===== src/rtl/rotator_cmd_sequencer_pkg.sv =====
// ============================================================================
// rotator_cmd_sequencer_pkg : op encodings and sequencer state encoding
// Revision: 1.0
// ============================================================================
`default_nettype none

package rotator_cmd_sequencer_pkg;

   localparam logic [1:0] OP_LOAD = 2'b00;
   localparam logic [1:0] OP_ROR  = 2'b01;
   localparam logic [1:0] OP_ROL  = 2'b10;
   localparam logic [1:0] OP_ASR  = 2'b11;

   typedef enum logic [2:0] {
      IDLE    = 3'd0,
      LOAD    = 3'd1,
      SHIFT   = 3'd2,
      CAPTURE = 3'd3,
      RESULT  = 3'd4
   } state_e;

endpackage

`default_nettype wire


===== src/rtl/rotator_cmd_sequencer_if.sv =====
// ============================================================================
// rotator_cmd_sequencer_if : command and result valid/ready handshakes
// Revision: 1.0
// ============================================================================
`default_nettype none

interface rotator_cmd_sequencer_if #(
   parameter int WIDTH = 8,
   parameter int CNT_W = 4
);
   logic             cmd_valid;
   logic             cmd_ready;
   logic [1:0]       cmd_op;
   logic [WIDTH-1:0] cmd_data;
   logic [CNT_W-1:0] cmd_count;
   logic             res_valid;
   logic             res_ready;
   logic [WIDTH-1:0] res_data;

   modport master (
      output cmd_valid, cmd_op, cmd_data, cmd_count, res_ready,
      input  cmd_ready, res_valid, res_data
   );

   modport slave (
      input  cmd_valid, cmd_op, cmd_data, cmd_count, res_ready,
      output cmd_ready, res_valid, res_data
   );
endinterface

`default_nettype wire


===== src/rtl/rotator_step_counter.sv =====
// ============================================================================
// rotator_step_counter : loadable down-counter, flags terminal count of one
// Revision: 1.0
// ============================================================================
`default_nettype none

module rotator_step_counter #(
   parameter int CNT_W = 4
) (
   input  wire logic             clock,
   input  wire logic             Reset_b,
   input  wire logic             i_load,
   input  wire logic [CNT_W-1:0] i_load_value,
   input  wire logic             i_dec,
   output logic                  o_tc
);
   logic [CNT_W-1:0] r_count;

   always_ff @(posedge clock or negedge Reset_b) begin
      if (!Reset_b) begin
         r_count <= '0;
      end else if (i_load) begin
         r_count <= i_load_value;
      end else if (i_dec && (r_count != '0)) begin
         r_count <= r_count - 1'b1;
      end
   end

   assign o_tc = (r_count == CNT_W'(1));
endmodule

`default_nettype wire


===== src/rtl/rotator_cmd_sequencer.sv =====
// ============================================================================
// rotator_cmd_sequencer : sequences load/shift/capture on the rotate register
// Revision: 1.0
// ============================================================================
`default_nettype none

module rotator_cmd_sequencer
   import rotator_cmd_sequencer_pkg::*;
#(
   parameter int WIDTH = 8,
   parameter int CNT_W = 4
) (
   input  wire logic             clock,
   input  wire logic             Reset_b,
   rotator_cmd_sequencer_if.slave bus,
   output logic                  ParallelLoadn,
   output logic                  RotateRight,
   output logic                  ASRight,
   output logic [WIDTH-1:0]      Data_IN,
   input  wire logic [WIDTH-1:0] Q_in
);
   localparam logic [2:0] c_ST_IDLE    = IDLE;
   localparam logic [2:0] c_ST_LOAD    = LOAD;
   localparam logic [2:0] c_ST_SHIFT   = SHIFT;
   localparam logic [2:0] c_ST_CAPTURE = CAPTURE;
   localparam logic [2:0] c_ST_RESULT  = RESULT;

   logic [2:0]       r_state;
   logic [1:0]       r_op;
   logic [WIDTH-1:0] r_data;
   logic             r_zero;
   logic [WIDTH-1:0] r_res_data;
   logic [WIDTH-1:0] r_park;

   logic             w_cmd_ready;
   logic             w_accept;
   logic [CNT_W-1:0] w_load_cnt;
   logic             w_tc;
   logic             w_shifting;

   assign w_cmd_ready = Reset_b && (r_state == c_ST_IDLE);
   assign w_accept    = bus.cmd_valid && w_cmd_ready;
   assign w_load_cnt  = (bus.cmd_op == OP_LOAD) ? '0 : bus.cmd_count;

   rotator_step_counter #(.CNT_W(CNT_W)) u_step_counter (
      .clock        (clock),
      .Reset_b      (Reset_b),
      .i_load       (w_accept),
      .i_load_value (w_load_cnt),
      .i_dec        (r_state == c_ST_SHIFT),
      .o_tc         (w_tc)
   );

   always_ff @(posedge clock or negedge Reset_b) begin
      if (!Reset_b) begin
         r_state    <= c_ST_IDLE;
         r_op       <= OP_LOAD;
         r_data     <= '0;
         r_zero     <= 1'b1;
         r_res_data <= '0;
         r_park     <= '0;
      end else begin
         case (r_state)
            c_ST_IDLE: begin
               if (w_accept) begin
                  r_op    <= bus.cmd_op;
                  r_data  <= bus.cmd_data;
                  r_zero  <= (w_load_cnt == '0);
                  r_state <= c_ST_LOAD;
               end
            end
            c_ST_LOAD:    r_state <= r_zero ? c_ST_CAPTURE : c_ST_SHIFT;
            c_ST_SHIFT:   if (w_tc) r_state <= c_ST_CAPTURE;
            c_ST_CAPTURE: begin
               r_res_data <= Q_in;
               r_park     <= Q_in;
               r_state    <= c_ST_RESULT;
            end
            c_ST_RESULT:  if (bus.res_ready) r_state <= c_ST_IDLE;
            default:      r_state <= c_ST_IDLE;
         endcase
      end
   end

   // Capture keeps the previous cycle's controls; its own edge shifts again but Q is already sampled.
   assign w_shifting = (r_state == c_ST_SHIFT) || ((r_state == c_ST_CAPTURE) && !r_zero);

   always_comb begin
      ParallelLoadn = 1'b0;
      RotateRight   = 1'b0;
      ASRight       = 1'b0;
      Data_IN       = r_park;
      if ((r_state == c_ST_LOAD) || ((r_state == c_ST_CAPTURE) && r_zero)) begin
         Data_IN = r_data;
      end
      if (w_shifting) begin
         ParallelLoadn = 1'b1;
         RotateRight   = (r_op != OP_ROL);
         ASRight       = (r_op == OP_ASR);
      end
   end

   assign bus.cmd_ready = w_cmd_ready;
   assign bus.res_valid = (r_state == c_ST_RESULT);
   assign bus.res_data  = r_res_data;
endmodule

`default_nettype wire


===== src/flat_wrapper.sv =====
// flat-port wrapper written by rule: the top's interface ports become plain ports
module rotator_cmd_sequencer_flat import rotator_cmd_sequencer_pkg::*;
#(
   parameter int WIDTH = 8,
   parameter int CNT_W = 4
)
  (clock, Reset_b, ParallelLoadn, RotateRight, ASRight, Data_IN, Q_in, bus_cmd_valid, bus_cmd_op, bus_cmd_data, bus_cmd_count, bus_res_ready, bus_cmd_ready, bus_res_valid, bus_res_data);
  rotator_cmd_sequencer_if #(.WIDTH(WIDTH), .CNT_W(CNT_W)) bus_i ();
  input  wire logic clock;
  input  wire logic Reset_b;
  output logic ParallelLoadn;
  output logic RotateRight;
  output logic ASRight;
  output logic [WIDTH-1:0] Data_IN;
  input  wire logic [WIDTH-1:0] Q_in;
  input wire logic [$bits(bus_i.cmd_valid)-1:0] bus_cmd_valid;
  input wire logic [$bits(bus_i.cmd_op)-1:0] bus_cmd_op;
  input wire logic [$bits(bus_i.cmd_data)-1:0] bus_cmd_data;
  input wire logic [$bits(bus_i.cmd_count)-1:0] bus_cmd_count;
  input wire logic [$bits(bus_i.res_ready)-1:0] bus_res_ready;
  output wire logic [$bits(bus_i.cmd_ready)-1:0] bus_cmd_ready;
  output wire logic [$bits(bus_i.res_valid)-1:0] bus_res_valid;
  output wire logic [$bits(bus_i.res_data)-1:0] bus_res_data;
  assign bus_i.cmd_valid = bus_cmd_valid;
  assign bus_i.cmd_op = bus_cmd_op;
  assign bus_i.cmd_data = bus_cmd_data;
  assign bus_i.cmd_count = bus_cmd_count;
  assign bus_i.res_ready = bus_res_ready;
  assign bus_cmd_ready = bus_i.cmd_ready;
  assign bus_res_valid = bus_i.res_valid;
  assign bus_res_data = bus_i.res_data;
  rotator_cmd_sequencer #(.WIDTH(WIDTH), .CNT_W(CNT_W)) u_core (.clock(clock), .Reset_b(Reset_b), .bus(bus_i), .ParallelLoadn(ParallelLoadn), .RotateRight(RotateRight), .ASRight(ASRight), .Data_IN(Data_IN), .Q_in(Q_in));
endmodule

===== config.mk =====
export PLATFORM = ihp-sg13g2
export DESIGN_NAME = rotator_cmd_sequencer_flat
export DESIGN_NICKNAME = d
export VERILOG_FILES = /design/src/rtl/rotator_cmd_sequencer_pkg.sv /design/src/rtl/rotator_cmd_sequencer_if.sv /design/src/rtl/rotator_step_counter.sv /design/src/rtl/rotator_cmd_sequencer.sv /design/src/flat_wrapper.sv
export SDC_FILE = /design/constraint.sdc
export NUM_CORES = 1
export LEC_CHECK = 0
export ABC_AREA = 1
export BUFFER_PORTS_ARGS = -buffer_cell sg13g2_buf_2
export CAP_MARGIN = 10
export CORE_MARGIN = 25
export CORE_UTILIZATION = 57
export CTS_BUF_LIST = sg13g2_buf_8
export CTS_CLUSTER_SIZE = 5
export DETAILED_ROUTE_END_ITERATION = 10
export PLACE_DENSITY = 0.95
export SKIP_CTS_REPAIR_TIMING = 1
export SLEW_MARGIN = 20
export SYNTH_ARGS = -nofsm -noshare
export SYNTH_HDL_FRONTEND = slang
export SYNTH_SLANG_ARGS = --single-unit

===== constraint.sdc =====
create_clock -name clock -period 1.4 [get_ports clock]
set_input_delay 0.14 -clock clock [delete_from_list [all_inputs] [get_ports clock]]
set_output_delay 0.14 -clock clock [all_outputs]
set_load 0.1 [all_outputs]

==> impl_metrics.env, run 1 <==
export IMPL_internal_power_mw=2.51
export IMPL_synth_top_cell_by_area="dfrbpq_1"
export IMPL_cap_violations=0
export IMPL_clk_pin_slew_ns=0.03
export IMPL_skew_ns=0.00266
export IMPL_initialDrtViolationCount=75
export IMPL_required_ns=1.26
export IMPL_r2r_end="u_core.u_step_counter.r_count[1]"
export IMPL_status="finished clean"
export IMPL_worstMarginPinSlew_ns=0.232
export IMPL_synthTopCellsByArea="dfrbpq_1 53%, mux2_1 18%, nand2_1 8.7%, o21ai_1 3.0%, inv_1 2.9%"
export IMPL_die_area_sq_um=13200
export IMPL_syn_area_sq_um=2410
export IMPL_reg2reg_depth=7
export IMPL_num_nets_final=218
export IMPL_wl_per_cell_um=28.4
export IMPL_synth_top_cells_by_count="29 x nand2_1, 26 x dfrbpq_1, 24 x mux2_1, 13 x inv_1, 8 x o21ai_1"
export IMPL_gr_total_overflow=0
export IMPL_first_global_vias=1187
export IMPL_cts_tree="built"
export IMPL_r2r_start="u_core.r_state[0]"
export IMPL_antenna_found_initial=0
export IMPL_drive_gt1_frac=0.297
export IMPL_postSynthAreaPerCell_sq_um=17.9
export IMPL_vias=1146
export IMPL_swShare=0.457
export IMPL_setup_viol=0
export IMPL_ir_drop_mv=9.16
export IMPL_grtUsageTotal=0.0564
export IMPL_syn_inst=135
export IMPL_drtAntennaViolNets=0
export IMPL_wl_um=5450
export IMPL_pwr_share_clk=0.098
export IMPL_routed_via_density=5.97
export IMPL_syn_nets=161
export IMPL_cts_buffers_inserted=5
export IMPL_min_period_ns=1.33
export IMPL_dp_hpwl_um=4300
export IMPL_gp_congestion=0.521
export IMPL_cts_root_buf="buf_8"
export IMPL_leakage_nw=81.3
export IMPL_seq_power_share=0.373
export IMPL_drv_fanout=0
export IMPL_h_tree_depth=2
export IMPL_crit_path_end="Data_IN[5]"
export IMPL_area_growth_pct=24.8
export IMPL_worstPathArrival_ns=1.19
export IMPL_die_y_um=115
export IMPL_antennaDiodeCount=0
export IMPL_fmax_ghz=0.752
export IMPL_fin_crit_sh=0.950
export IMPL_coreArea_sq_um=3890
export IMPL_drtPass1Iterations=4
export IMPL_yosysMostFrequentCell="nand2_1"
export IMPL_clock_latency_ns=0.14
export IMPL_netlist_area_leader_share=0.527
export IMPL_drc=0
export IMPL_powerDensity_nw_per_um2=1530
export IMPL_cts_path_max_buffers=2
export IMPL_hold_viol_final=0
export IMPL_numClockSinks=26
export IMPL_cp_startpoint="u_core.r_state[0]"
export IMPL_synth_warnings=1
export IMPL_ys_flop_type="dfrbpq_1"
export IMPL_grt_pass1_wl_um=7860
export IMPL_rows=16
export IMPL_tapCellCount=0
export IMPL_switching_power_mw=2.11
export IMPL_worstSetupStartpointType="flip-flop"
export IMPL_yosysSeqAreaShare=0.527
export IMPL_synth_seq_cells=26
export IMPL_hold_slack_ns=0.188
export IMPL_hold_class="input pin to flip-flop"
export IMPL_start_util=0.621
export IMPL_total_power_mw=4.62
export IMPL_io_buffers=46
export IMPL_path_max_fanout=8
export IMPL_synth_distinct_cells=20
export IMPL_endpoint_kind="output pin"
export IMPL_comb_power_share=0.529
export IMPL_ioPinCount=47
export IMPL_slew_viol_final=0
export IMPL_grt_max_degree=9
export IMPL_relSlewSlack=0.907
export IMPL_path_class="flip-flop to output pin"
export IMPL_r2r_slack_ns=0.29
export IMPL_die_x_um=115
export IMPL_rsz0062_at_grt="false"
[cells by family after synthesis]
group	Yosys count	share of synthesized area
simple gates	54	0.183
buf+inv	18	0.0563
mux	24	0.180
compound gates	12	0.0466
xor+xnor	1	0.00601
flops	26	0.527
[critical path, cell delays in order (launching register included)]
cell and delay, ns:
dfrbpq_1 0.26, inv_1 0.10, nor2_1 0.12, o21ai_1 0.07, buf_2 0.15, mux2_1 0.17
buf_4 0.17
[sequential cells by signal, summed over array words and instances, names as in the netlist]
signal,flops
u_core.bus.res_data,8
u_core.r_data,8
u_core.u_step_counter.r_count,4
u_core.r_state,3
u_core.r_op,2
u_core.r_zero,1
[per-layer routing]
| metal | global-route usage | routed length (um) |
|---|---|---|
| Metal2 | 0.147 | 3010 |
| Metal5 | 0 | 0 |
| Metal3 | 0.0858 | 2330 |
| Metal4 | 0 | 106 |
[placed cells by master, fill, tap and decap left out]
| master | Yosys | routed |
|---|---|---|
| xnor2_1 | 1 | 1 |
| mux2_1 | 24 | 24 |
| nor2_2 | 1 | 1 |
| nor3_1 | 2 | 1 |
| inv_1 | 13 | 15 |
| buf_4 | 4 | 8 |
| nor2_1 | 7 | 7 |
| and3_1 | 1 | 1 |
| nor3_2 | 1 | 2 |
| nand2_2 | 1 | 1 |
| nand2_1 | 29 | 29 |
| nor2b_1 | 3 | 3 |
| o21ai_1 | 8 | 8 |
| nand3_1 | 6 | 6 |
| dfrbpq_1 | 26 | 26 |
| buf_1 | 0 | 7 |
| buf_8 | 0 | 5 |
| a21oi_1 | 3 | 3 |
| a21o_1 | 1 | 1 |
| nand2b_1 | 1 | 1 |
| buf_2 | 0 | 39 |
| nand4_1 | 2 | 2 |
| inv_2 | 1 | 1 |
[final cells by class]
cell class / instances / area (sq um)
Clock buffer: 5 / 118
Clock inverter: 2 / 10.9
Fill cell: 148 / 876
Inverter: 14 / 78.0
Multi-Input combinational cell: 91 / 1010
Sequential cell: 26 / 1270
Timing Repair Buffer: 54 / 521
[worst min-delay path by stage]
stage,start,end,depth (start not counted)
global route,Q_in[5],u_core.bus.res_data[5],2
floorplan,Reset_b,u_core.bus.res_data[0],0
finish,Q_in[5],u_core.bus.res_data[5],2
detailed placement,u_core.r_op[0],u_core.r_op[0],2
CTS,Q_in[5],u_core.bus.res_data[5],2
global placement,u_core.u_step_counter.r_count[1],u_core.u_step_counter.r_count[1],2
[power groups by stage]
stage          combinational (mW)  clock [mW]  sequential, mW
6_report                     2.45       0.452            1.72
5_1_grt                      2.56       0.482            1.75
4_1_cts                      2.36       0.451            1.72
3_5_place_dp                 2.34           0            1.72
3_3_place_gp                 2.28           0            1.69
2_1_floorplan                1.53           0            2.06
[through the flow]
stage | setup slack [ns] | cells | utilization | TNS, ns | area, sq um
final | 0.0696 | 192 | 0.775 | 0 | 3010
after detailed placement | 0.139 | 185 | 0.730 | 0 | 2840
after global routing | 0.00897 | 192 | 0.775 | 0 | 3010
after global placement | 0.205 | 185 | 0.730 | 0 | 2840
after floorplan | -0.00608 | 135 | - | -0.00608 | 2420
after CTS | -0.0415 | 192 | 0.763 | -0.252 | 2970
Note: power is estimated with default switching activity, not from simulation.
==> run 2, diff against run 1 <==
--- a/config.mk
+++ b/config.mk
@@ -5,11 +5,10 @@
 export SDC_FILE = /design/constraint.sdc
 export NUM_CORES = 1
 export LEC_CHECK = 0
-export ABC_AREA = 1
 export BUFFER_PORTS_ARGS = -buffer_cell sg13g2_buf_2
 export CAP_MARGIN = 10
 export CORE_MARGIN = 25
-export CORE_UTILIZATION = 57
+export CORE_UTILIZATION = 56
 export CTS_BUF_LIST = sg13g2_buf_8
 export CTS_CLUSTER_SIZE = 5
 export DETAILED_ROUTE_END_ITERATION = 10
==> run 2 against run 1 <==
Against the previous run: clock skew is essentially flat; routed wire length down 11%; sequential power fell by 2%; die area down 2.2%; final area decreased by 5.5%; critical path depth decreased by 1; sequential share of layout area up 2.4 points; largest cell class unchanged.
==> impl_metrics.env, run 2 <==
export IMPL_synth_seq_cells=26
export IMPL_final_cells=166
export IMPL_synth_distinct_cells=22
export IMPL_worstSetupStartpointType="flip-flop"
export IMPL_first_global_vias=1047
export IMPL_cts_tree="built"
export IMPL_setup_viol=0
export IMPL_final_util=0.749
export IMPL_grtUsageTotal=0.0535
export IMPL_pwr_share_clk=0.105
export IMPL_wl_metal3_um=2220
export IMPL_rsz0062_at_grt="false"
export IMPL_dp_hpwl_um=4040
export IMPL_ir_drop_mv=7.40
export IMPL_yosysMostFrequentCell="mux2_1"
export IMPL_path_class="flip-flop to output pin"
export IMPL_die_x_um=114
export IMPL_drv_fanout=0
export IMPL_internal_power_mw=2.36
export IMPL_slew_viol_final=0
export IMPL_highest_layer="Metal4"
export IMPL_fmax_ghz=0.821
export IMPL_synth_top_cell_by_area="dfrbpq_1"
export IMPL_final_cell_mix="49 x buf_2, 28 x mux2_1, 26 x dfrbpq_1"
export IMPL_antennaDiodeCount=0
export IMPL_placed_cells=158
export IMPL_clock_latency_ns=0.14
export IMPL_skew_ns=0.00230
export IMPL_drtPass1Iterations=4
export IMPL_hold_class="input pin to flip-flop"
export IMPL_total_power_mw=4.21
export IMPL_min_period_ns=1.22
export IMPL_antenna_found_initial=0
export IMPL_ys_flop_type="dfrbpq_1"
export IMPL_setup_tns_ns=0
export IMPL_synthTopCellsByArea="dfrbpq_1 56%, mux2_1 22%, o21ai_1 3.2%, nor2b_1 2.0%, nand2b_1 1.6%"
export IMPL_coreArea_sq_um=3800
export IMPL_path_max_fanout=8
export IMPL_gp_congestion=0.560
export IMPL_wl_metal4_um=64
export IMPL_grt_max_degree=9
export IMPL_drtAntennaViolNets=0
export IMPL_seq_power_share=0.399
export IMPL_final_common_cell="buf_2"
export IMPL_leakage_nw=80.0
export IMPL_drt_metal2_wl_um=2550
export IMPL_wl_um=4840
export IMPL_routed_via_density=5.84
export IMPL_cts_buffers_inserted=5
export IMPL_wl_per_cell_um=29.2
export IMPL_worstMarginPinSlew_ns=0.230
export IMPL_relSlewSlack=0.908
export IMPL_swShare=0.439
export IMPL_required_ns=1.26
export IMPL_vias=970
export IMPL_switching_power_mw=1.85
export IMPL_syn_inst=108
export IMPL_endpoint_kind="output pin"
export IMPL_die_area_sq_um=12900
export IMPL_num_nets_final=192
export IMPL_clk_pin_slew_ns=0.03
export IMPL_status="finished clean"
export IMPL_cts_root_buf="buf_8"
export IMPL_h_tree_depth=2
export IMPL_start_util=0.599
export IMPL_die_y_um=114
export IMPL_postSynthAreaPerCell_sq_um=21.1
export IMPL_syn_nets=134
export IMPL_drive_gt1_frac=0.337
export IMPL_worstPathArrival_ns=1.08
export IMPL_synth_warnings=1
export IMPL_drc=0
export IMPL_hold_viol_final=0
export IMPL_gr_total_overflow=0
export IMPL_ioPinCount=47
export IMPL_yosysSeqAreaShare=0.559
export IMPL_cts_path_max_buffers=2
export IMPL_netlist_area_leader_share=0.559
export IMPL_synth_top_cells_by_count="28 x mux2_1, 26 x dfrbpq_1, 8 x o21ai_1, 5 x nor2_1, 5 x nor2b_1"
export IMPL_hold_slack_ns=0.149
export IMPL_comb_power_share=0.495
export IMPL_grt_pass1_wl_um=7190
export IMPL_powerDensity_nw_per_um2=1480
export IMPL_numClockSinks=26
export IMPL_io_buffers=46
export IMPL_fin_crit_sh=0.870
export IMPL_tapCellCount=0
export IMPL_rows=16
export IMPL_syn_area_sq_um=2280
export IMPL_cap_violations=0
export IMPL_initialDrtViolationCount=106
export IMPL_area_growth_pct=25.0
run 2: cell type report:
cell class	instances	area (sq um)
multi-input cells	74	929
inverters	4	21.8
clock inverters	2	10.9
fillers	170	954
clock buffers	5	118
repair buffers	55	495
flip-flops and latches	26	1270
run 2: worst max-delay path: stages, from the launching register on:
cell and delay, ns:
dfrbpq_1 0.23, inv_1 0.08, nand3_1 0.11, buf_4 0.14, mux2_1 0.14, buf_2 0.22
run 2: power by group through the flow:
stage	combinational (mW)	clock (mW)	sequential (mW)
final	2.09	0.443	1.68
after global routing	2.18	0.479	1.72
after CTS	2.09	0.449	1.68
after detailed placement	2.08	0	1.69
after global placement	2.05	0	1.66
after floorplan	1.30	0	2.03
run 2: worst paths after layout:
path,start,slack [ns],cells after the start,to
min reg2reg,u_core.r_data[2],0.32,1,u_core.r_data[2]
min,bus_res_ready,0.15,2,u_core.r_state[2]
max reg2reg,u_core.r_state[0],0.31,6,u_core.r_zero
max,u_core.r_state[2],0.18,5,Data_IN[6]
min in group asynchronous,Reset_b,0.23,1,u_core.r_data[7]
max in group asynchronous,Reset_b,0.62,3,u_core.r_data[2]
run 2: cells by family after synthesis:
family,share of synthesized area
mux,0.223
buf+inv,0.0334
simple gates,0.131
flops,0.559
compound gates,0.0541
run 2: through the flow:
| stage | setup WS [ns] | cell area, sq um |
|---|---|---|
| final | 0.183 | 2850 |
| after global routing | 0.0934 | 2850 |
| after floorplan | 0.0334 | 2280 |
| after detailed placement | 0.101 | 2710 |
| after global placement | 0.169 | 2710 |
| after CTS | -0.0720 | 2830 |
run 2: layer usage:
| metal | vias to the layer above | global-route usage |
|---|---|---|
| Metal1 | 516 | - |
| Metal2 | 434 | 0.136 |
| Metal3 | 20 | 0.0845 |
| Metal4 | 0 | 0 |
| Metal5 | - | 0 |
==> run 3, diff against run 2 <==
--- a/config.mk
+++ b/config.mk
@@ -8,7 +8,7 @@
 export BUFFER_PORTS_ARGS = -buffer_cell sg13g2_buf_2
 export CAP_MARGIN = 10
 export CORE_MARGIN = 25
-export CORE_UTILIZATION = 56
+export CORE_UTILIZATION = 52
 export CTS_BUF_LIST = sg13g2_buf_8
 export CTS_CLUSTER_SIZE = 5
 export DETAILED_ROUTE_END_ITERATION = 10
==> constraint.sdc (replaced) <==
create_clock -name clock -period 1.2 [get_ports clock]
set_input_delay 0.12 -clock clock [delete_from_list [all_inputs] [get_ports clock]]
set_output_delay 0.12 -clock clock [all_outputs]
set_load 0.1 [all_outputs]
==> run 3 against run 2 <==
Against the previous run: die area up 4.3%; critical path depth is the same; first-iteration DRC count shrank 4.7%; global-route usage up 0.21 points; power increased by 35%; final cell count rose by 2.4%.
==> impl_metrics.env, run 3 (synthesis gave the netlist of run 2 again) <==
export IMPL_dp_hpwl_um=4350
export IMPL_ioPinCount=47
export IMPL_pre_cts_ws_ns=0.0516
export IMPL_io_buffers=46
export IMPL_placed_area_sq_um=3060
export IMPL_fillerInstances=167
export IMPL_wl_metal3_um=2340
export IMPL_final_area_sq_um=3220
export IMPL_die_y_um=116
export IMPL_grtUsageTotal=0.0555
export IMPL_tapCellCount=0
export IMPL_cts_path_max_buffers=2
export IMPL_drive_gt1_frac=0.335
export IMPL_powerDensity_nw_per_um2=1770
export IMPL_initialDrtViolationCount=101
export IMPL_cp_startpoint="u_core.r_state[1]"
export IMPL_fmax_ghz=0.886
export IMPL_numClockSinks=26
export IMPL_ir_drop_mv=2.70
export IMPL_antennaDiodeCount=0
export IMPL_cts_tree="built"
export IMPL_final_cell_mix="36 x buf_2, 28 x mux2_1, 26 x dfrbpq_1"
export IMPL_slew_viol_final=0
export IMPL_hold_viol_final=0
export IMPL_endpoint_kind="output pin"
export IMPL_worstPathArrival_ns=1.01
export IMPL_rows=17
export IMPL_required_ns=1.08
export IMPL_status="finished clean"
export IMPL_h_tree_depth=2
export IMPL_start_util=0.539
export IMPL_drv_fanout=0
export IMPL_path_class="flip-flop to output pin"
export IMPL_setup_tns_ns=0
export IMPL_worstMarginPinSlew_ns=0.231
export IMPL_final_util=0.761
export IMPL_gr_total_overflow=0
export IMPL_r2r_start="u_core.r_state[0]"
export IMPL_drtAntennaViolNets=0
export IMPL_coreArea_sq_um=4230
export IMPL_area_growth_pct=41.1
export IMPL_fin_crit_sh=0.940
export IMPL_final_common_cell="buf_2"
export IMPL_clk_pin_slew_ns=0.03
export IMPL_relSlewSlack=0.908
export IMPL_first_global_vias=1054
export IMPL_antenna_found_initial=0
export IMPL_wl_um=5330
export IMPL_die_area_sq_um=13500
export IMPL_cts_buffers_inserted=5
export IMPL_cts_root_buf="buf_8"
export IMPL_skew_ns=0.000889
export IMPL_die_x_um=116
export IMPL_num_nets_final=196
export IMPL_wl_per_cell_um=31.3
export IMPL_drt_metal2_wl_um=2820
export IMPL_leakage_nw=96.9
export IMPL_grt_pass1_wl_um=8080
export IMPL_hold_class="input pin to flip-flop"
export IMPL_min_delay_start="bus_res_ready"
export IMPL_drtPass1Iterations=4
export IMPL_vias=1042
export IMPL_wl_metal4_um=175
export IMPL_setup_viol=0
export IMPL_gp_congestion=0.547
export IMPL_setup_ws_ns=0.0718
export IMPL_cap_violations=0
export IMPL_clock_latency_ns=0.14
export IMPL_drc=0
export IMPL_min_period_ns=1.13
export IMPL_grt_max_degree=9
export IMPL_routed_via_density=6.13
export IMPL_worstSetupStartpointType="flip-flop"
export IMPL_path_max_fanout=6
-- run 3: cell count changes in the layout (fill, tap and decap cells not counted), sizes merged --
cell / change
buf: +4
-- run 3: final cells by class --
type / count / area (sq um) / share of cell area
Clock inverter: 2 / 10.9 / 0.00339
Inverter: 4 / 21.8 / 0.00677
Clock buffer: 5 / 118 / 0.0367
Timing Repair Buffer: 59 / 858 / 0.267
Sequential cell: 26 / 1270 / 0.396
Multi-Input combinational cell: 74 / 933 / 0.290
-- run 3: final timing paths --
path / to / slack (ns) / cells after the start
min in group asynchronous: u_core.r_state[0] / 0.38 / 2
hold reg to reg: u_core.r_data[5] / 0.32 / 1
setup / recovery: ASRight / 0.07 / 5
setup reg to reg: u_core.u_step_counter.r_count[0] / 0.10 / 6
max in group asynchronous: u_core.r_data[1] / 0.53 / 3
hold / removal: u_core.r_state[2] / 0.12 / 2
-- run 3: power breakdown --
| group | switching, mW | internal (mW) | total (mW) |
|---|---|---|---|
| clock | 0.203 | 0.312 | 0.516 |
| combinational | 1.90 | 1.33 | 3.23 |
| sequential | 0.192 | 1.75 | 1.95 |
-- run 3: per-layer routing --
metal / global-route usage / share of wire / vias to the layer above
Metal1: - / - / 525
Metal2: 0.142 / 0.53 / 480
Metal3: 0.0853 / 0.44 / 37
Metal4: 0.00136 / 0.033 / 0
Metal5: 0 / 0 / -
-- run 3: worst max-delay path, stage by stage (launching register included) --
cell	delay [ns]
dfrbpq_1	0.18
buf_2	0.11
nor2b_1	0.12
and2_2	0.14
and3_2	0.14
buf_4	0.16
-- run 3: per-stage QoR --
step / power, mW / hold slack, ns / instances
after detailed placement: 5.14 / 0.272 / 162
after global placement: 5.06 / 0.274 / 162
after floorplan: 3.90 / 0.202 / 108
final: 5.69 / 0.122 / 170
after CTS: 5.69 / 0.120 / 169
after global routing: 5.90 / 0.142 / 170
